===== config.mk =====
export PLATFORM = asap7
export DESIGN_NAME = uc_eng_collector
export DESIGN_NICKNAME = d
export VERILOG_FILES = /design/src/rtl/uc_eng_collector.sv
export SDC_FILE = /design/constraint.sdc
export NUM_CORES = 1
export LEC_CHECK = 0
export BUFFER_PORTS_ARGS = -buffer_cell BUFx2_ASAP7_75t_R
export CORE_UTILIZATION = 50
export CORNER = WC
export CTS_CLUSTER_SIZE = 20
export DETAILED_ROUTE_END_ITERATION = 12
export HOLD_SLACK_MARGIN = 2.0
export PLACE_DENSITY = 0.72
export SYNTH_ARGS = -nofsm -noshare
export SYNTH_HDL_FRONTEND = slang
export SYNTH_SLANG_ARGS = --single-unit
export TNS_END_PERCENT = 50

===== constraint.sdc =====
# times in ps, capacitances in fF
create_clock -name clk -period 712 [get_ports clk]
set_clock_uncertainty 20 [all_clocks]
set_input_delay 35.6 -clock clk [delete_from_list [all_inputs] [get_ports clk]]
set_output_delay 35.6 -clock clk [all_outputs]
set_load 10 [all_outputs]

===== src/rtl/uc_eng_collector.sv =====
// uc_eng_collector: per-engine unit-literal FIFOs with round-robin hand-off to uc_arbiter.
// Define UC_COL_DEDUP_EN to discard a candidate equal to the last emitted literal.
module uc_eng_collector #(
   parameter int NUM_ENG = 4,
   parameter int LIT_W   = 8,
   parameter int DEPTH   = 4
) (
   input  logic                     clk,
   input  logic                     rst,
   input  logic [NUM_ENG-1:0]       eng_push,
   input  logic [NUM_ENG*LIT_W-1:0] eng_lit,
   output logic [NUM_ENG-1:0]       eng_full,
   input  logic [NUM_ENG-1:0]       engmask,
   input  logic                     flush,
   input  logic                     eng2uca_rd,
   output logic                     eng2uca_valid,
   output logic                     eng2uca_empty,
   output logic [LIT_W-1:0]         eng2uca,
   output logic                     overflow
);
   localparam int AW = $clog2(DEPTH);
   localparam int PW = AW + 1;
   localparam int RW = (NUM_ENG > 1) ? $clog2(NUM_ENG) : 1;

   // Handshake: eng2uca is meaningful while eng2uca_valid is high; the arbiter takes it by
   // raising eng2uca_rd, and the next literal (or valid low) appears after that clock edge.

   logic [LIT_W-1:0]   mem_q [NUM_ENG][DEPTH];
   logic [PW-1:0]      wr_ptr_q [NUM_ENG];
   logic [PW-1:0]      wr_ptr_d [NUM_ENG];
   logic [PW-1:0]      rd_ptr_q [NUM_ENG];
   logic [PW-1:0]      rd_ptr_d [NUM_ENG];
   logic [RW-1:0]      rr_ptr_q, rr_ptr_d;
   logic               valid_q, valid_d;
   logic [LIT_W-1:0]   out_q, out_d;
   logic               ovf_q, ovf_d;
   logic [NUM_ENG-1:0] empty, full, deq, wr_en;
   logic [RW-1:0]      idx [NUM_ENG];
   logic               load_en, found;
   logic [RW-1:0]      sel;
   logic [LIT_W-1:0]   cand;
`ifdef UC_COL_DEDUP_EN
   logic [LIT_W-1:0]   last_q, last_d;
`endif

   always_comb begin
      for (int i = 0; i < NUM_ENG; i++) begin
         empty[i] = (wr_ptr_q[i] == rd_ptr_q[i]);
         full[i]  = (wr_ptr_q[i][AW] != rd_ptr_q[i][AW]) &&
                    (wr_ptr_q[i][AW-1:0] == rd_ptr_q[i][AW-1:0]);
      end
   end

   // Scan engines starting at rr_ptr; the first eligible, non-empty one wins.
   always_comb begin
      found = 1'b0;
      sel   = '0;
      for (int k = 0; k < NUM_ENG; k++) begin
         idx[k] = RW'((int'(rr_ptr_q) + k) % NUM_ENG);
         if (!found && engmask[idx[k]] && !empty[idx[k]]) begin
            found = 1'b1;
            sel   = idx[k];
         end
      end
      cand = mem_q[sel][rd_ptr_q[sel][AW-1:0]];
   end

   always_comb begin
      load_en  = !valid_q || eng2uca_rd;
      deq      = '0;
      valid_d  = valid_q;
      out_d    = out_q;
      rr_ptr_d = rr_ptr_q;
      ovf_d    = ovf_q;
`ifdef UC_COL_DEDUP_EN
      last_d   = last_q;
`endif
      if (load_en) begin
         valid_d = 1'b0;
         if (found) begin
            deq[sel] = 1'b1;
            rr_ptr_d = (sel == RW'(NUM_ENG - 1)) ? '0 : sel + RW'(1);
`ifdef UC_COL_DEDUP_EN
            if (cand != last_q) begin
               valid_d = 1'b1;
               out_d   = cand;
               last_d  = cand;
            end
`else
            valid_d = 1'b1;
            out_d   = cand;
`endif
         end
      end
      // A full FIFO still accepts a push when its head leaves in the same cycle.
      for (int i = 0; i < NUM_ENG; i++) begin
         wr_en[i] = eng_push[i] && (eng_lit[i*LIT_W +: LIT_W] != '0) && (!full[i] || deq[i]);
         if (eng_push[i] && (eng_lit[i*LIT_W +: LIT_W] != '0) && full[i] && !deq[i])
            ovf_d = 1'b1;
         wr_ptr_d[i] = wr_ptr_q[i] + PW'(wr_en[i]);
         rd_ptr_d[i] = rd_ptr_q[i] + PW'(deq[i]);
      end
   end

   always_ff @(posedge clk) begin
      if (rst || flush) begin
         for (int i = 0; i < NUM_ENG; i++) begin
            wr_ptr_q[i] <= '0;
            rd_ptr_q[i] <= '0;
         end
         valid_q <= 1'b0;
         out_q   <= '0;
         ovf_q   <= 1'b0;
`ifdef UC_COL_DEDUP_EN
         last_q  <= '0;
`endif
         if (rst)
            rr_ptr_q <= '0;
      end else begin
         for (int i = 0; i < NUM_ENG; i++) begin
            wr_ptr_q[i] <= wr_ptr_d[i];
            rd_ptr_q[i] <= rd_ptr_d[i];
         end
         valid_q  <= valid_d;
         out_q    <= out_d;
         ovf_q    <= ovf_d;
         rr_ptr_q <= rr_ptr_d;
`ifdef UC_COL_DEDUP_EN
         last_q   <= last_d;
`endif
      end
   end

   always_ff @(posedge clk) begin
      for (int i = 0; i < NUM_ENG; i++) begin
         if (wr_en[i] && !rst && !flush)
            mem_q[i][wr_ptr_q[i][AW-1:0]] <= eng_lit[i*LIT_W +: LIT_W];
      end
   end

   assign eng_full      = full;
   assign eng2uca_valid = valid_q;
   assign eng2uca       = out_q;
   assign overflow      = ovf_q;
   assign eng2uca_empty = !valid_q && ~|(engmask & ~empty);

endmodule

===== asap7_excerpts/config.mk =====
# Some lines of asap7/config.mk
# A value set with ?= is a default, which the design's own settings replace.
export DONT_USE_CELLS          = *x1p*_ASAP7* *xp*_ASAP7*
export DONT_USE_CELLS          += SDF* ICG*
export MIN_ROUTING_LAYER       ?= M2
export MIN_CLK_ROUTING_LAYER   ?= M4
export MAX_ROUTING_LAYER       ?= M7

===== asap7_excerpts/tech.lef =====
# Some lines of asap7/lef/asap7_tech_1x_201209.lef
LAYER M1
  TYPE ROUTING ;
  DIRECTION VERTICAL ;
  PITCH 0.036 ;
  WIDTH 0.018 ;
END M1
LAYER M2
  TYPE ROUTING ;
  DIRECTION HORIZONTAL ;
  WIDTH 0.018 ;
  PITCH 0.045 0.036 ;
END M2
LAYER M3
  TYPE ROUTING ;
  DIRECTION VERTICAL ;
  PITCH 0.036 ;
  WIDTH 0.018 ;
END M3
LAYER M4
  TYPE ROUTING ;
  DIRECTION HORIZONTAL ;
  PITCH 0.048 ;
  WIDTH 0.024 ;
END M4
LAYER M5
  TYPE ROUTING ;
  DIRECTION VERTICAL ;
  PITCH 0.048 ;
  WIDTH 0.024 ;
END M5
LAYER M6
  TYPE ROUTING ;
  DIRECTION HORIZONTAL ;
  PITCH 0.064 ;
  WIDTH 0.032 ;
END M6
LAYER M7
  TYPE ROUTING ;
  DIRECTION VERTICAL ;
  PITCH 0.064 ;
  WIDTH 0.032 ;
  TYPE ROUTING ;
  DIRECTION VERTICAL ;
END M7
# Some lines of asap7/lef/asap7sc7p5t_28_R_1x_220121a.lef
SITE asap7sc7p5t
  CLASS CORE ;
  SIZE 0.054 BY 0.270 ;
END asap7sc7p5t

===== asap7_excerpts/setRC.tcl =====
# Some lines of asap7/setRC.tcl
# Resistance in kohm and capacitance in fF, per um of wire. Final timing uses extracted values instead.
set_layer_rc -layer M2 -resistance 4.62311E-02 -capacitance 1.84542E-01
set_layer_rc -layer M3 -resistance 3.63251E-02 -capacitance 1.53955E-01
set_layer_rc -layer M4 -resistance 2.03083E-02 -capacitance 1.89434E-01
set_layer_rc -layer M5 -resistance 1.93005E-02 -capacitance 1.71593E-01
set_layer_rc -layer M6 -resistance 1.18619E-02 -capacitance 1.76146E-01
set_layer_rc -layer M7 -resistance 1.25311E-02 -capacitance 1.47030E-01
set_wire_rc -signal -resistance 3.23151E-02 -capacitance 1.73323E-01
set_wire_rc -clock -resistance 5.13971E-02 -capacitance 1.44549E-01

===== asap7_excerpts/cells.lib =====
/* Parts of the Liberty data used for synthesis and timing (excerpt, values as in the source).
   Cells: for some kinds of gate, the type with the most instances after synthesis of the first run.
   Some cells of the worst setup path after synthesis of the first run are included. Some of that
   path's arcs have their delay table, in full. Where several tables fit an arc's edges, the slowest
   sets its delay; tables that set no delay on this path are left out. Further tables are examples,
   with their first few index points only. Units and nominal conditions, the same in each file, are
   given once. Everything else is left out. */
/* asap7/lib/NLDM/asap7sc7p5t_INVBUF_RVT_SS_nldm_220122.lib.gz */
library (asap7sc7p5t_INVBUF_RVT_SS_nldm_211120) {
  delay_model : table_lookup;
  capacitive_load_unit (1,ff);
  leakage_power_unit : "1pW";
  time_unit : "1ps";
  voltage_unit : "1V";
  nom_temperature : 100;
  nom_voltage : 0.63;
  operating_conditions (PVT_0P63V_100C) {
    process : 1;
    temperature : 100;
    voltage : 0.63;
  }
  cell (INVx1_ASAP7_75t_R) {
    area : 0.04374;
    leakage_power () {
      value : 707.158;
    }
    pin (Y) {
      direction : output;
      function : "!A";
    }
    pin (A) {
      direction : input;
      capacitance : 0.578766;
    }
  }
}
/* asap7/lib/NLDM/asap7sc7p5t_OA_RVT_SS_nldm_211120.lib.gz */
library (asap7sc7p5t_OA_RVT_SS_nldm_211120) {
  lu_table_template (delay_template_7x7_x1) {
    variable_1 : input_net_transition;
    variable_2 : total_output_net_capacitance;
  }
  cell (OA21x2_ASAP7_75t_R) {
    area : 0.10206;
    pin (Y) {
      direction : output;
      function : "(A1 * B) + (A2 * B)";
      timing () {
        related_pin : "B";
        timing_sense : positive_unate;
        timing_type : combinational;
        when : "(A1 * !A2)";
        cell_rise (delay_template_7x7_x1) {
          index_1 ("5, 10, 20, 40, 80, 160, 320");
          index_2 ("1.44, 2.88, 5.76, 11.52, 23.04, 46.08, 92.16");
          values ( \
            "31.3748, 37.1879, 47.3201, 66.2706, 103.404, 177.302, 324.842", \
            "32.7354, 38.5181, 48.6489, 67.6206, 104.745, 178.646, 326.18", \
            "35.238, 41.0318, 51.1656, 70.1338, 107.277, 181.18, 328.713", \
            "40.1875, 45.9779, 56.11, 75.0625, 112.223, 186.125, 333.661", \
            "48.4416, 54.4008, 64.7197, 83.7389, 120.904, 194.813, 342.381", \
            "60.4605, 66.692, 77.1917, 96.3661, 133.995, 207.638, 355.171", \
            "77.876, 84.6309, 95.6108, 115.022, 152.373, 226.569, 374.313" \
          );
        }
      }
    }
    pin (A1) {
      direction : input;
      capacitance : 0.513005;
    }
    pin (A2) {
      direction : input;
      capacitance : 0.542924;
    }
    pin (B) {
      direction : input;
      capacitance : 0.531608;
    }
  }
}
/* asap7/lib/NLDM/asap7sc7p5t_SEQ_RVT_SS_nldm_220123.lib */
library (asap7sc7p5t_SEQ_RVT_SS_nldm_220123) {
  lu_table_template (delay_template_7x7) {
    variable_1 : input_net_transition;
    variable_2 : total_output_net_capacitance;
  }
  power_lut_template (passive_power_template_7x1) {
    variable_1 : input_transition_time;
  }
  cell (DFFHQNx1_ASAP7_75t_R) {
    area : 0.2916;
    leakage_power () {
      value : 3148.24;
    }
    pin (QN) {
      direction : output;
      function : "IQN";
      timing () {
        related_pin : "CLK";
        timing_sense : non_unate;
        timing_type : rising_edge;
        cell_rise (delay_template_7x7) {
          index_1 ("5, 10, 20, 40, 80, 160, 320");
          index_2 ("0.72, 1.44, 2.88, 5.76, 11.52, 23.04, 46.08");
          values ( \
            "68.8935, 76.5347, 89.0468, 110.158, 148.157, 222.098, 369.315", \
            "70.7005, 78.3365, 90.8545, 111.962, 149.964, 223.905, 371.122", \
            "74.3807, 82.0118, 94.5251, 115.641, 153.635, 227.579, 374.803", \
            "81.1795, 88.81, 101.323, 122.435, 160.434, 234.392, 381.591", \
            "91.51, 99.1698, 111.686, 132.8, 170.79, 244.732, 391.961", \
            "106.218, 113.873, 126.389, 147.51, 185.513, 259.439, 406.666", \
            "126.752, 134.408, 146.944, 168.06, 206.058, 280.033, 427.459" \
          );
        }
      }
    }
    pin (CLK) {
      direction : input;
      capacitance : 0.446638;
      internal_power () {
        when : "(!D * !QN)";
        fall_power (passive_power_template_7x1) {
          index_1 ("5, 10, 20");
          values ( \
            "0.451302, 0.449199, 0.445102" \
          );
        }
      }
    }
    pin (D) {
      direction : input;
      capacitance : 0.524726;
    }
    ff (IQN,IQNN) {
      clocked_on : "CLK";
      next_state : "!D";
    }
  }
}
/* asap7/lib/NLDM/asap7sc7p5t_SIMPLE_RVT_SS_nldm_211120.lib.gz */
library (asap7sc7p5t_SIMPLE_RVT_SS_nldm_211120) {
  lu_table_template (delay_template_7x7_x1) {
    variable_1 : input_net_transition;
    variable_2 : total_output_net_capacitance;
  }
  power_lut_template (power_template_7x7_x1) {
    variable_1 : input_transition_time;
    variable_2 : total_output_net_capacitance;
  }
  cell (AND3x1_ASAP7_75t_R) {
    area : 0.08748;
    leakage_power () {
      value : 1507.8;
    }
    pin (Y) {
      direction : output;
      function : "(A * B * C)";
      internal_power () {
        related_pin : "C";
        rise_power (power_template_7x7_x1) {
          index_1 ("5, 10, 20");
          index_2 ("0.72, 1.44");
          values ( \
            "0.080771, 0.0837725", \
            "0.0788434, 0.0817782", \
            "0.0761583, 0.0789073" \
          );
        }
      }
    }
    pin (A) {
      direction : input;
      capacitance : 0.548668;
    }
    pin (B) {
      direction : input;
      capacitance : 0.511133;
    }
    pin (C) {
      direction : input;
      capacitance : 0.510343;
    }
  }
  cell (NAND2x1_ASAP7_75t_R) {
    area : 0.08748;
    pin (Y) {
      direction : output;
      function : "(!A) + (!B)";
      timing () {
        related_pin : "B";
        timing_sense : negative_unate;
        timing_type : combinational;
        cell_rise (delay_template_7x7_x1) {
          index_1 ("5, 10, 20, 40, 80, 160, 320");
          index_2 ("0.72, 1.44, 2.88, 5.76, 11.52, 23.04, 46.08");
          values ( \
            "12.3744, 17.2705, 26.6898, 45.2205, 82.0822, 155.694, 302.851", \
            "13.9611, 18.9133, 28.3629, 46.9443, 83.8282, 157.491, 304.64", \
            "17.548, 22.3197, 31.8669, 50.5575, 87.4359, 161.049, 308.168", \
            "23.1055, 29.3877, 39.2225, 57.8283, 94.6082, 168.332, 315.63", \
            "30.7731, 39.3122, 52.6255, 72.7843, 109.539, 182.741, 330.503", \
            "41.2719, 53.0757, 71.5333, 99.1841, 140.36, 213.306, 360.3", \
            "56.4957, 71.9807, 96.7436, 134.789, 192.036, 275.345, 422.132" \
          );
        }
      }
    }
    pin (A) {
      direction : input;
      capacitance : 0.924899;
    }
    pin (B) {
      direction : input;
      capacitance : 0.924444;
    }
  }
}

After elaboration in Yosys (flattened, before gate mapping)
Memory sizes are Yosys's and may differ from the RTL's.
Cells that the tools add are included.

storage, ports and cells
  memories kept = 3
  memory bits (writable) = 152
  output and inout port bits = 15
  register bits after elaboration = 12

memory list
  name      words  bits a word  rd ports  clocked after memory_dff  write ports  line  RTL
  mem_q     4      32           1         0                         4            28    logic [LIT_W-1:0] mem_q [NUM_ENG][DEPTH];
  rd_ptr_q  4      3            5         0                         4            31    logic [PW-1:0] rd_ptr_q [NUM_ENG];
  wr_ptr_q  4      3            4         0                         4            29    logic [PW-1:0] wr_ptr_q [NUM_ENG];

cells by class
  reductions and logical operators = 76
  mux-type cells = 68
  bitwise gates (word level) = 15
  equality and inequality tests = 14
  order comparisons = 15
  add/sub/neg operators = 12

operators by type and width
  operator               count
  $mux W32               4
  $demux W8 S2           4
  $mux W8                6
  $logic_and A1 B1 Y1    41
  $reduce_bool A8 Y1     4
  $mux W1                25
  $add A3 B1 Y3          8
  $mux W3                8
  $logic_not A1 Y1       19
  $mux W2                9
  $bmux W1 S2            8
  $bmux W8 S2            1
  $ge A3 B3 Y1 const B   5
  $lt A2 B3 Y1 const B   5
  $not A2 Y3             5
  $eq A3 B3 Y1           4
  $lt A3 B1 Y1 const B   4
  $eq A2 B2 Y1           4
  $mux W4                2
  $or A1 B1 Y1           8
  $logic_or A1 B1 Y1     6
  $add A2 B1 Y2 const B  2
  $add A2 B2 Y2 const B  2
  $and A4 B4 Y4          1
  11 further kinds       15

Depth between registers and ports, before layout
Gate-level depths: netlist of the first run.

  depth after elaboration = 30
  depth in mapped cells = 14
  mapped depth without buffers = 9

Worst setup path before layout of the first run
No wires, ideal clock.

  path type = flip-flop to flip-flop
  start = memory rd_ptr_q[2][0] (netlist name)
  end = memory mem_q[1][22] (netlist name)
  clock period less this slack = 689.8 ps
  arrival = 641.6 ps
  cell stages (with the launch flop) = 12
  path buffers = 2
  slack = 22.2 ps
  setup time = 28.2 ps
  cells stage by stage = DFFHQNx1 -> XNOR2x2 -> AO31x2 -> OA22x2 -> AND5x1 -> OR4x1 -> OA31x2 -> OR5x1 -> BUFx3 -> BUFx3 -> NAND2x1 -> OA21x2

RTL lines
  element      line
  from (decl)  31
  to (decl)    28

Cells and area after synthesis of the first run, for the excerpt's cell types
instances and area
  cell              count  area of all instances (um^2)
  DFFHQNx1          164    47.822
  AND3x1            123    10.760
  INVx1             106    4.636
  OA21x2            74     7.552
  NAND2x1           68     5.949
  other types (37)  507    57.241
  total             1042   133.961

Worst setup path after synthesis of the first run, arc by arc
No wires, ideal clock.

launch
  path type = flip-flop to flip-flop
  launch clock arrival = 0.0 ps

arc by arc
  cell      pins       transitions   slew at the input (ps)  fanout  output load (fF)  cell delay (ps)  output arrival (ps)
  DFFHQNx1  CLK to QN  rise to rise  0.0                     6       4.12              96.4             96.4
  XNOR2x2   B to Y     rise to fall  75.4                    3       3.07              74.4             170.7
  AO31x2    A3 to Y    fall to fall  27.8                    6       3.32              41.6             212.3
  OA22x2    B1 to Y    fall to fall  23.4                    2       0.97              42.4             254.7
  AND5x1    C to Y     fall to fall  16.6                    5       3.05              46.9             301.6
  OR4x1     A to Y     fall to fall  36.9                    4       3.11              74.2             375.8
  OA31x2    A3 to Y    fall to fall  46.3                    8       4.32              56.6             432.3
  OR5x1     D to Y     fall to fall  36.8                    1       0.59              74.1             506.4
  BUFx3     A to Y     fall to fall  24.7                    7       6.13              41.4             547.8
  BUFx3     A to Y     fall to fall  27.7                    10      6.19              42.5             590.4
  NAND2x1   B to Y     fall to rise  27.9                    1       0.53              18.3             608.7
  OA21x2    B to Y     rise to rise  25.3                    1       0.52              32.9             641.6

end of the path
  arrival = 641.6 ps
  data required time = 663.8 ps
  slack = 22.2 ps

==> results.sh, run 1 <==
export IMPL_htree_levels=4
export IMPL_drt_pass1_iterations=4
export IMPL_vdd_ir_drop_max_uv=2080
export IMPL_grt_ovfl_total=0
export IMPL_async_flop_share_pct=0
export IMPL_synth_avg_cell_area_sq_um=0.129
export IMPL_tightest_slew_ps=183
export IMPL_required_ps=809
export IMPL_start_util_pct=50.7
export IMPL_fillers=1393
export IMPL_seq_power_share_pct=36.7
export IMPL_p_sw_share_pct=31.2
export IMPL_dieArea_sq_um=337
export IMPL_cts_path_max_buffers=2
export IMPL_port_buffers=58
export IMPL_grt_usage_pct=11.3
export IMPL_drc=0
export IMPL_routed_via_density=7.64
export IMPL_vias=10382
export IMPL_relSlewSlack_pct=43.0
export IMPL_finalMaxSlewViolations=0
export IMPL_synth_sequential_area_ratio_pct=35.7
export IMPL_core_sq_um=264
export IMPL_cp_data_arrival_time_ps=796
export IMPL_grt_pass1_vias=9206
export IMPL_numCtsBuffers=17
export IMPL_synth_top_area_share_pct=35.7
export IMPL_netSwitchingPower_mw=0.234
export IMPL_multi_input_area_sq_um=74.1
export IMPL_fin_nets=1270
export IMPL_ant_nets=0
export IMPL_power_leakage_nw=2030
export IMPL_ys_ff_latch=164
export IMPL_finalSetupViolCount=0
export IMPL_drive_gt1_share_pct=39.1
export IMPL_die_w_um=18.4
export IMPL_path_clk_slew_ps=25
export IMPL_cp_end_kind="register"
export IMPL_die_h_um=18.4
export IMPL_grt_setup_unrepaired="false"
export IMPL_cap_violations=0
export IMPL_worstSkewPairLatency_ps=127
export IMPL_pin_count=59
export IMPL_ff_latch_area_sq_um=47.8
export IMPL_crit_type="register to register"
export IMPL_drtIter0Drc=274
export IMPL_cts_root_buf="BUFx4"
export IMPL_yosys_top_cells_area="DFFHQNx1, AND3x1, AO21x1"
export IMPL_syn_num_nets=1086
export IMPL_outcome="finished clean"
export IMPL_synth_cell_types=42
export IMPL_n_antenna_cell=0
export IMPL_clkSinkCount=164
export IMPL_layout_area_overhead_vs_synth_pct=16.7
export IMPL_min_period_over_period_pct=98.2
export IMPL_ys_top_cells_by_count="DFFHQNx1, AND3x1, INVx1, AO21x1, OA21x2"
export IMPL_clockPowerShare_pct=29.6
export IMPL_yosysMostFrequentCell="DFFHQNx1"
export IMPL_fin_total_pwr_mw=0.750
export IMPL_syn_instance_count=1042
export IMPL_crit_path_start_kind="register"
export IMPL_netlist_area_sq_um=134
export IMPL_r2r_setup_slack_ps=13
export IMPL_power_density_nw_per_um2=4800
export IMPL_min_period_ps=699
export IMPL_p_int_mw=0.514
export IMPL_critPathMaxFanout=31
export IMPL_dp_hpwl_um=2250
export IMPL_ys_warn_count=1
export IMPL_min_path_type="primary input to register"
export IMPL_synth_flop_cell="DFFHQNx1"
export IMPL_max_freq_mhz=1430
export IMPL_rows=60
export IMPL_setup_tns_ps=0
export IMPL_yosysTopAreaCell="DFFHQNx1"
export IMPL_grt_max_degree=57
export IMPL_routed_wl_um=3210
export IMPL_wire_per_inst_um=2.36
export IMPL_grt_pass1_wl_um=4890
export IMPL_cts_tree="built"
export IMPL_comb_power_share_pct=33.7
export IMPL_finalHoldViolCount=0
export IMPL_gp_congestion=0.593
-- placed cells by master (no fill, tap or decap), drive strengths merged --
cell	n
AO21	104
OR2	5
OAI21	14
AO221	20
OA211	17
AOI21	18
OA221	9
BUF	277
OR4	25
OAI22	2
OR5	3
NOR3	1
OA22	10
AO22	2
AOI221	18
OA31	4
NAND2	70
INV	110
AND2	34
XNOR2	22
AO31	6
CKINVDC	3
AND5	3
NOR2	28
OA21	74
DFFHQN	164
AOI22	2
AO33	1
AND4	10
XOR2	13
NAND3	5
AO32	9
AO211	1
AOI211	1
OR3	31
AND3	123
-- worst max-delay path: stages, from the launching register on --
cell and delay (ps):
DFFHQNx1 97, XOR2x2 56, OA31x2 51, AO22x1 45, OR4x1 95, NAND2x2 47
BUFx6f 63, BUFx2 57, AOI21x1 18, AO221x1 46, AO21x1 36, OA211x2 54
-- per-stage QoR --
stage / util, % / hold WS [ps] / std cells / area (sq um) / worst slack [ps]
floorplan: - / 28.3 / 1042 / 134 / 22.2
global placement: 52.7 / 67.0 / 1189 / 139 / 29.0
finish: 59.2 / 4.75 / 1359 / 156 / 13.0
global route: 59.2 / 2.68 / 1359 / 156 / 3.77
CTS: 58.7 / 2.22 / 1344 / 155 / 9.73
detailed placement: 52.7 / 67.3 / 1189 / 139 / 25.2
-- registers in the layout (all words and copies together), names as in the netlist --
register,count
rr_ptr_q,2
rd_ptr_q,12
mem_q,128
eng2uca,8
eng2uca_valid,1
wr_ptr_q,12
overflow,1
-- power groups by stage --
stage          sequential, mW  clock [mW]  combinational [mW]
2_1_floorplan           0.279           0               0.205
3_3_place_gp            0.282           0               0.235
3_5_place_dp            0.282           0               0.236
4_1_cts                 0.275       0.222               0.248
5_1_grt                 0.277       0.229               0.262
6_report                0.275       0.222               0.253
-- timing repair --
item                                   CTS  global route
resized for setup                        0             2
setup buffers                            0             7
setup endpoints to repair                0            36
endpoints found under the hold margin  139            11
hold buffers                           123             8
-- area by class of cell --
class                      count  share of cell area, %
clock inverter                 7                  0.914
clock buffer                  25                   3.52
timing repair buffer         252                   12.4
sequential                   164                   30.6
multi-input combinational    685                   47.4
tap                          120                   2.24
inverter                     106                   2.97
-- metal layers --
| layer | GRT usage [%] | up-vias | wire [um] |
|---|---|---|---|
| M7 | 0 | - | 0 |
| M6 | 0 | 0 | 0 |
| M5 | 2.22 | 0 | 67 |
| M4 | 2.42 | 61 | 356 |
| M3 | 22.9 | 635 | 1590 |
| M2 | 27.7 | 5657 | 1200 |
| M1 | - | 4029 | - |
-- cells by family (layout without fill, tap and decap cells) --
group / after synthesis / count (layout) / share of synthesized area (%)
buffers and inverters: 193 / 390 / 9.02
AOI/OAI and AO/OA: 312 / 312 / 27.8
and+or+nand+nor: 338 / 338 / 23.3
xor gates and xnor gates: 35 / 35 / 4.21
DFF: 164 / 164 / 35.7
-- final timing paths --
kind                                                 from                       to  cells after the start
worst max register to register  rd_ptr_q[3][2]$_SDFF_PP0_  eng2uca[5]$_SDFFE_PP0P_                     11
worst max-delay path            rd_ptr_q[3][2]$_SDFF_PP0_  eng2uca[5]$_SDFFE_PP0P_                     11
worst min register to register      mem_q[1][5]$_DFFE_PP_    mem_q[1][5]$_DFFE_PP_                      2
worst min-delay path                           eng_lit[4]   mem_q[0][20]$_DFFE_PP_                      5
Power figures use the tool's default switching activity.
==> inputs of run 2 (changes only) <==
==> constraint.sdc (replaced) <==
# times in ps, capacitances in fF
create_clock -name clk -period 712 [get_ports clk]
set_clock_uncertainty 20 [all_clocks]
set_input_delay 142.4 -clock clk [delete_from_list [all_inputs] [get_ports clk]]
set_output_delay 142.4 -clock clk [all_outputs]
set_load 10 [all_outputs]
==> run 2 against run 1 <==
Against the previous run:
- sequential cell count did not move
- clock power fell by 2%
- core utilization is 3.5 points lower
- sequential power is essentially flat
- via count fell by 7.1%
- sequential share of layout area is 1.9 points higher
- die area did not move
- routed wire length shrank 6.9%
- combinational power decreased by 5%
- clock-buffer cell count unchanged
- critical path depth is the same
- largest power group unchanged
==> results.sh, run 2 (synthesis gave the netlist of run 1 again) <==
export IMPL_outcome="finished clean"
export IMPL_rows=60
export IMPL_routed_via_density=7.85
export IMPL_cts_path_max_buffers=2
export IMPL_n_antenna_cell=0
export IMPL_place_area_sq_um=140
export IMPL_drc=0
export IMPL_wire_per_inst_um=2.44
export IMPL_htree_levels=4
export IMPL_vdd_ir_drop_max_uv=2170
export IMPL_layout_common_cells="DFFHQNx1, AND3x1, INVx1"
export IMPL_relSlewSlack_pct=59.4
export IMPL_power_leakage_nw=1920
export IMPL_finalSetupViolCount=0
export IMPL_layout_commonest_cell="DFFHQNx1"
export IMPL_drtIter0Drc=302
export IMPL_crit_type="register to register"
export IMPL_hold_end="mem_q[3][30]$_DFFE_PP_"
export IMPL_final_area_sq_um=147
export IMPL_r2r_start="rd_ptr_q[1][2]$_SDFF_PP0_"
export IMPL_min_period_over_period_pct=97.2
export IMPL_die_w_um=18.4
export IMPL_pin_count=59
export IMPL_die_h_um=18.4
export IMPL_grt_pass1_vias=8744
export IMPL_worstSkewPairLatency_ps=125
export IMPL_largest_reg_flops=128
export IMPL_numCtsBuffers=17
export IMPL_cts_tree="built"
export IMPL_required_ps=793
export IMPL_min_from="eng_lit[30]"
export IMPL_max_freq_mhz=1440
export IMPL_cp_slowest_cell="DFFHQNx1"
export IMPL_path_cells="XOR2x2 -> OA31x2 -> BUFx2 -> AO221x1 -> OA221x2 -> OAI22x1 -> OA21x2 -> OA211x2 -> BUFx3 -> NAND2x1 -> AO21x1"
export IMPL_crit_path_start_kind="register"
export IMPL_hold_buffers=0
export IMPL_ff2ff_path_depth=11
export IMPL_routed_wl_um=2990
export IMPL_drive_gt1_share_pct=31.9
export IMPL_finalHoldViolCount=0
export IMPL_path_clk_slew_ps=25
export IMPL_timing_hold_ws_ps=40.1
export IMPL_grt_max_degree=57
export IMPL_gp_congestion=0.575
export IMPL_min_period_ps=692
export IMPL_vias=9642
export IMPL_drt_pass1_iterations=5
export IMPL_cts_root_buf="BUFx4"
export IMPL_grt_ovfl_total=0
export IMPL_cp_data_arrival_time_ps=774
export IMPL_whs_path_depth=2
export IMPL_crit_buf_inv=2
export IMPL_r2r_setup_slack_ps=20
export IMPL_tightest_slew_ps=130
export IMPL_cap_violations=0
export IMPL_grt_usage_pct=10.5
export IMPL_dieArea_sq_um=337
export IMPL_layout_area_overhead_vs_synth_pct=9.84
export IMPL_crit_family="compound AO/OA/AOI/OAI gates"
export IMPL_grt_setup_unrepaired="true"
export IMPL_ant_nets=0
export IMPL_clkSinkCount=164
export IMPL_grt_pass1_wl_um=4550
export IMPL_cp_end_kind="register"
export IMPL_start_util_pct=50.7
export IMPL_fin_total_pwr_mw=0.733
export IMPL_r2r_end="mem_q[2][6]$_DFFE_PP_"
export IMPL_power_density_nw_per_um2=4980
export IMPL_critPathMaxFanout=17
export IMPL_dp_hpwl_um=2250
export IMPL_min_path_type="primary input to register"
export IMPL_fillers=1378
export IMPL_final_core_util_pct=55.7
export IMPL_port_buffers=58
export IMPL_setup_tns_ps=0
export IMPL_fin_nets=1140
export IMPL_core_sq_um=264
export IMPL_cpPeakStageDelay_ps=106
export IMPL_finalMaxSlewViolations=0
## run 2: changes by cell type in the layout (fill, tap and decap cells not counted), sizes merged
cell     delta
CKINVDC     -2
INV         +1
BUF       -130
## run 2: what timing repair did
action,CTS,global route
pin swaps,0,3
setup buffers,7,1
setup endpoints to repair,1,12
gates resized for setup,2,7
hold endpoints to repair,0,0
## run 2: where the power goes
group / internal (mW) / leakage, nW / total [mW] / switching (mW)
combinational: 0.117 / 1320 / 0.240 / 0.122
clock: 0.132 / 125 / 0.217 / 0.0843
sequential: 0.258 / 480 / 0.276 / 0.0181
## run 2: routing by layer
| layer | GRT usage [%] | vias up | wire length [um] |
|---|---|---|---|
| M7 | 0 | - | 0 |
| M6 | 0 | 0 | 0 |
| M5 | 2.16 | 0 | 65 |
| M4 | 2.54 | 65 | 318 |
| M3 | 20.8 | 596 | 1450 |
| M2 | 25.9 | 5213 | 1160 |
| M1 | - | 3768 | - |
## run 2: stage by stage
step | setup slack [ps] | std cells
2_1_floorplan | 22.2 | 1042
3_3_place_gp | 13.6 | 1190
3_5_place_dp | 12.9 | 1190
4_1_cts | 11.0 | 1227
5_1_grt | -0.361 | 1228
6_report | 19.7 | 1228
## run 2: cell type report
| cell class | count | area [sq um] | share of cell area (%) |
|---|---|---|---|
| flip-flops and latches | 164 | 47.8 | 32.5 |
| clock inverters | 6 | 0.758 | 0.515 |
| clock buffers | 25 | 5.54 | 3.77 |
| multi-input cells | 685 | 74.2 | 50.5 |
| repair buffers | 122 | 10.6 | 7.23 |
| well taps | 120 | 3.50 | 2.38 |
| inverters | 106 | 4.64 | 3.15 |
## run 2: worst max-delay path by stage
stage                               to                      start  depth (start not counted)  slack, ps
2_1_floorplan   mem_q[1][22]$_DFFE_PP_  rd_ptr_q[2][0]$_SDFF_PP0_                         11         22
3_3_place_gp   eng2uca[1]$_SDFFE_PP0P_                 engmask[1]                         10         14
3_5_place_dp   eng2uca[6]$_SDFFE_PP0P_                 engmask[1]                         10         13
4_1_cts                  eng2uca_empty  wr_ptr_q[3][1]$_SDFF_PP0_                          6         11
5_1_grt         mem_q[2][31]$_DFFE_PP_  rd_ptr_q[1][2]$_SDFF_PP0_                         11       -0.4
6_report         mem_q[2][6]$_DFFE_PP_  rd_ptr_q[1][2]$_SDFF_PP0_                         11         20
## run 2: worst register-to-register path, stage delays in order (launching register included)
cell      delay (ps)
DFFHQNx1         106
XOR2x2            66
OA31x2            47
BUFx2             36
AO221x1           44
OA221x2           39
OAI22x1           39
OA21x2            53
OA211x2           57
BUFx3             52
NAND2x1           64
AO21x1            47
==> inputs of run 3 (changes only) <==
--- a/config.mk
+++ b/config.mk
@@ -5,6 +5,7 @@
 export SDC_FILE = /design/constraint.sdc
 export NUM_CORES = 1
 export LEC_CHECK = 0
+export ABC_AREA = 1
 export BUFFER_PORTS_ARGS = -buffer_cell BUFx2_ASAP7_75t_R
 export CORE_UTILIZATION = 50
 export CORNER = WC
@@ -12,6 +13,7 @@
 export DETAILED_ROUTE_END_ITERATION = 12
 export HOLD_SLACK_MARGIN = 2.0
 export PLACE_DENSITY = 0.72
+export RECOVER_POWER = 100
 export SYNTH_ARGS = -nofsm -noshare
 export SYNTH_HDL_FRONTEND = slang
 export SYNTH_SLANG_ARGS = --single-unit
==> run 3 against run 2 <==
Against the previous run:
- the run now ends with setup timing unresolved
- routed wire length is 14% higher
- clock-buffer cell count is 6 lower
- via count rose by 15%
- clock power fell by 7%
- total power increased by 54%
- non-clock buffer count grew 86
- sequential cell count unchanged
- core utilization increased by 3.7 points
- area after synthesis grew 14%
- worst setup slack got worse by 41 ps
- global-route usage rose by 0.37 points
- register-to-register slack worse by 41 ps
- critical endpoint is now mem_q[0][30]$_DFFE_PP_
- largest cell class unchanged
==> results.sh, run 3 <==
export IMPL_cp_slowest_cell="DFFHQNx1"
export IMPL_tightest_slew_ps=235
export IMPL_fin_nets=1483
export IMPL_routed_wl_um=3420
export IMPL_setup_tns_ps=-958
export IMPL_power_density_nw_per_um2=6290
export IMPL_async_flop_share_pct=0
export IMPL_worstSkewPairLatency_ps=129
export IMPL_crit_buf_inv=8
export IMPL_layout_common_cells="INVx1, OAI21x1, NAND2x1"
export IMPL_min_period_over_period_pct=103
export IMPL_whs_path_depth=3
export IMPL_clkSinkCount=164
export IMPL_ant_nets=0
export IMPL_r2r_setup_slack_ps=-21
export IMPL_wl_m3_um=1690
export IMPL_pin_count=59
export IMPL_cp_end_kind="register"
export IMPL_layout_commonest_cell="INVx1"
export IMPL_start_util_pct=50.7
export IMPL_yosys_top_cells_area="DFFHQNx1, OAI21x1, NAND2x1"
export IMPL_drc=0
export IMPL_drt_m2_wl_um=1340
export IMPL_n_antenna_cell=0
export IMPL_finalMaxSlewViolations=0
export IMPL_synth_avg_cell_area_sq_um=0.120
export IMPL_pre_cts_slack_ps=-51.6
export IMPL_grt_pass1_wl_um=5230
export IMPL_cpPeakStageDelay_ps=89
export IMPL_crit_type="register to register"
export IMPL_cts_path_max_buffers=2
export IMPL_min_from="eng_lit[5]"
export IMPL_critPathMaxFanout=10
export IMPL_ys_ff_latch=164
export IMPL_min_path_type="primary input to register"
export IMPL_wire_per_inst_um=2.16
export IMPL_die_h_um=19.5
export IMPL_cp_data_arrival_time_ps=830
export IMPL_grt_ovfl_total=0
export IMPL_htree_levels=4
export IMPL_core_sq_um=301
export IMPL_yosysMostFrequentCell="INVx1"
export IMPL_vdd_ir_drop_max_uv=2600
export IMPL_cap_violations=0
export IMPL_synth_cell_types=35
export IMPL_rows=64
export IMPL_outcome="finished, violations left"
export IMPL_cts_root_buf="BUFx4"
export IMPL_synth_sequential_area_ratio_pct=31.3
export IMPL_cts_tree="built"
export IMPL_ys_top_cells_by_count="INVx1, OAI21x1, NAND2x1, DFFHQNx1, AOI21x1"
export IMPL_netlist_area_sq_um=153
export IMPL_grt_pass1_vias=9931
export IMPL_grt_max_degree=24
export IMPL_vias=11121
export IMPL_relSlewSlack_pct=26.4
export IMPL_layout_area_overhead_vs_synth_pct=17.2
export IMPL_violations="setup timing"
export IMPL_drt_pass1_iterations=3
export IMPL_synth_top_area_share_pct=31.3
export IMPL_ys_warn_count=1
export IMPL_dp_hpwl_um=2670
export IMPL_die_w_um=19.5
export IMPL_finalHoldViolCount=0
export IMPL_dieArea_sq_um=379
export IMPL_routed_via_density=7.04
export IMPL_path_clk_slew_ps=27
export IMPL_yosysTopAreaCell="DFFHQNx1"
export IMPL_largest_reg_flops=128
export IMPL_grt_usage_pct=10.9
export IMPL_synth_flop_cell="DFFHQNx1"
export IMPL_r2r_start="rr_ptr_q[0]$_SDFFCE_PP0P_"
export IMPL_port_buffers=58
export IMPL_power_leakage_nw=2230
export IMPL_grt_setup_unrepaired="true"
export IMPL_drtIter0Drc=222
export IMPL_syn_instance_count=1276
export IMPL_min_period_ps=733
export IMPL_crit_family="buffers and inverters"
export IMPL_ff2ff_path_depth=20
export IMPL_crit_path_start_kind="register"
export IMPL_r2r_end="mem_q[0][30]$_DFFE_PP_"
export IMPL_finalSetupViolCount=95
export IMPL_max_freq_mhz=1360
export IMPL_numCtsBuffers=17
export IMPL_m4_length_um=342
export IMPL_gp_congestion=0.613
export IMPL_path_cells="BUFx6f -> AND2x4 -> AO21x1 -> BUFx3 -> NAND2x2 -> INVx2 -> OAI21x1 -> NAND2x1 -> BUFx3 -> AOI21x1 -> INVx1 -> OAI21x1 -> BUFx3 -> NAND3x2 -> AOI21x1 -> BUFx6f -> AND2x4 -> BUFx6f -> AND3x1 -> NOR2x1"
export IMPL_required_ps=808
export IMPL_drive_gt1_share_pct=23.9
export IMPL_syn_num_nets=1320
export IMPL_hold_end="mem_q[0][13]$_DFFE_PP_"
export IMPL_setup_slack_ps=-21.4
-- run 3: cell types whose count changed in the layout (fill, tap and decap cells not counted), moves of 21 or more --
cell and delta:
AOI21x1 +104, NAND2x1 +109, BUFx6f +27, AO21x1 -58, INVx1 +109, AND3x1 -97, BUFx2 +35, NOR2x1 +33
OA21x2 -59, NAND3x1 +29, OAI21x1 +188, AND2x2 -21
-- run 3: cell type report --
| type | count | area, sq um |
|---|---|---|
| Inverter | 226 | 10.2 |
| Tap cell | 128 | 3.73 |
| Sequential cell | 164 | 47.8 |
| Clock inverter | 13 | 2.99 |
| Clock buffer | 19 | 4.01 |
| Fill cell | 1542 | 122 |
| Multi-Input combinational cell | 822 | 90.3 |
| Timing Repair Buffer | 208 | 20.0 |
-- run 3: cells by family after synthesis --
group / share of synthesized area [%]
AOI/OAI and AO/OA: 30.0
xor gates and xnor gates: 2.36
buffers and inverters: 10.4
DFF: 31.3
and+or+nand+nor: 25.9
-- run 3: how the worst max path moves through the flow --
stage,startpoint,end,slack (ps),cells after the start
2_1_floorplan,engmask[2],wr_ptr_q[1][1]$_SDFF_PP0_,-9,14
3_3_place_gp,engmask[2],mem_q[3][11]$_DFFE_PP_,-46,17
3_5_place_dp,engmask[2],mem_q[3][15]$_DFFE_PP_,-52,17
4_1_cts,rr_ptr_q[0]$_SDFFCE_PP0P_,eng2uca_empty,-11,11
5_1_grt,rr_ptr_q[0]$_SDFFCE_PP0P_,mem_q[0][30]$_DFFE_PP_,-40,20
6_report,rr_ptr_q[0]$_SDFFCE_PP0P_,mem_q[0][30]$_DFFE_PP_,-21,20
-- run 3: through the flow --
stage          hold WS, ps  utilization (%)  total power [mW]  std cells  instance area [sq um]
6_report              33.8             59.4              1.13       1580                    179
3_3_place_gp          71.8             55.3             0.873       1520                    167
2_1_floorplan         68.7                -             0.749       1276                    153
4_1_cts               30.7             58.1              1.09       1561                    175
5_1_grt               24.4             59.4              1.16       1580                    179
3_5_place_dp          72.7             55.3             0.875       1520                    167
-- run 3: tightest hold or removal path, stage by stage --
cell	delay, ps
BUFx2	26
NAND3x1	21
NAND2x1	13
-- run 3: power by group --
group,switching [mW],internal (mW)
Clock,0.0972,0.105
Sequential,0.0142,0.268
Combinational,0.388,0.253
-- run 3: repair_timing --
action,4_1_cts,5_1_grt
hold endpoints to repair,0,0
hold buffers,0,0
setup buffers,8,16
endpoints found under the setup margin,64,149
pin swaps,17,47
resized for setup,23,55
gates cloned,2,5
-- run 3: layer usage --
metal / global-route usage (%) / part of all wire, % / vias up
M1: - / - / 4397
M2: 26.8 / 39 / 6073
M3: 21.7 / 49 / 597
M4: 2.47 / 10 / 54
M5: 1.79 / 1.5 / 0
M6: 0 / 0 / 0
M7: 0 / 0 / -
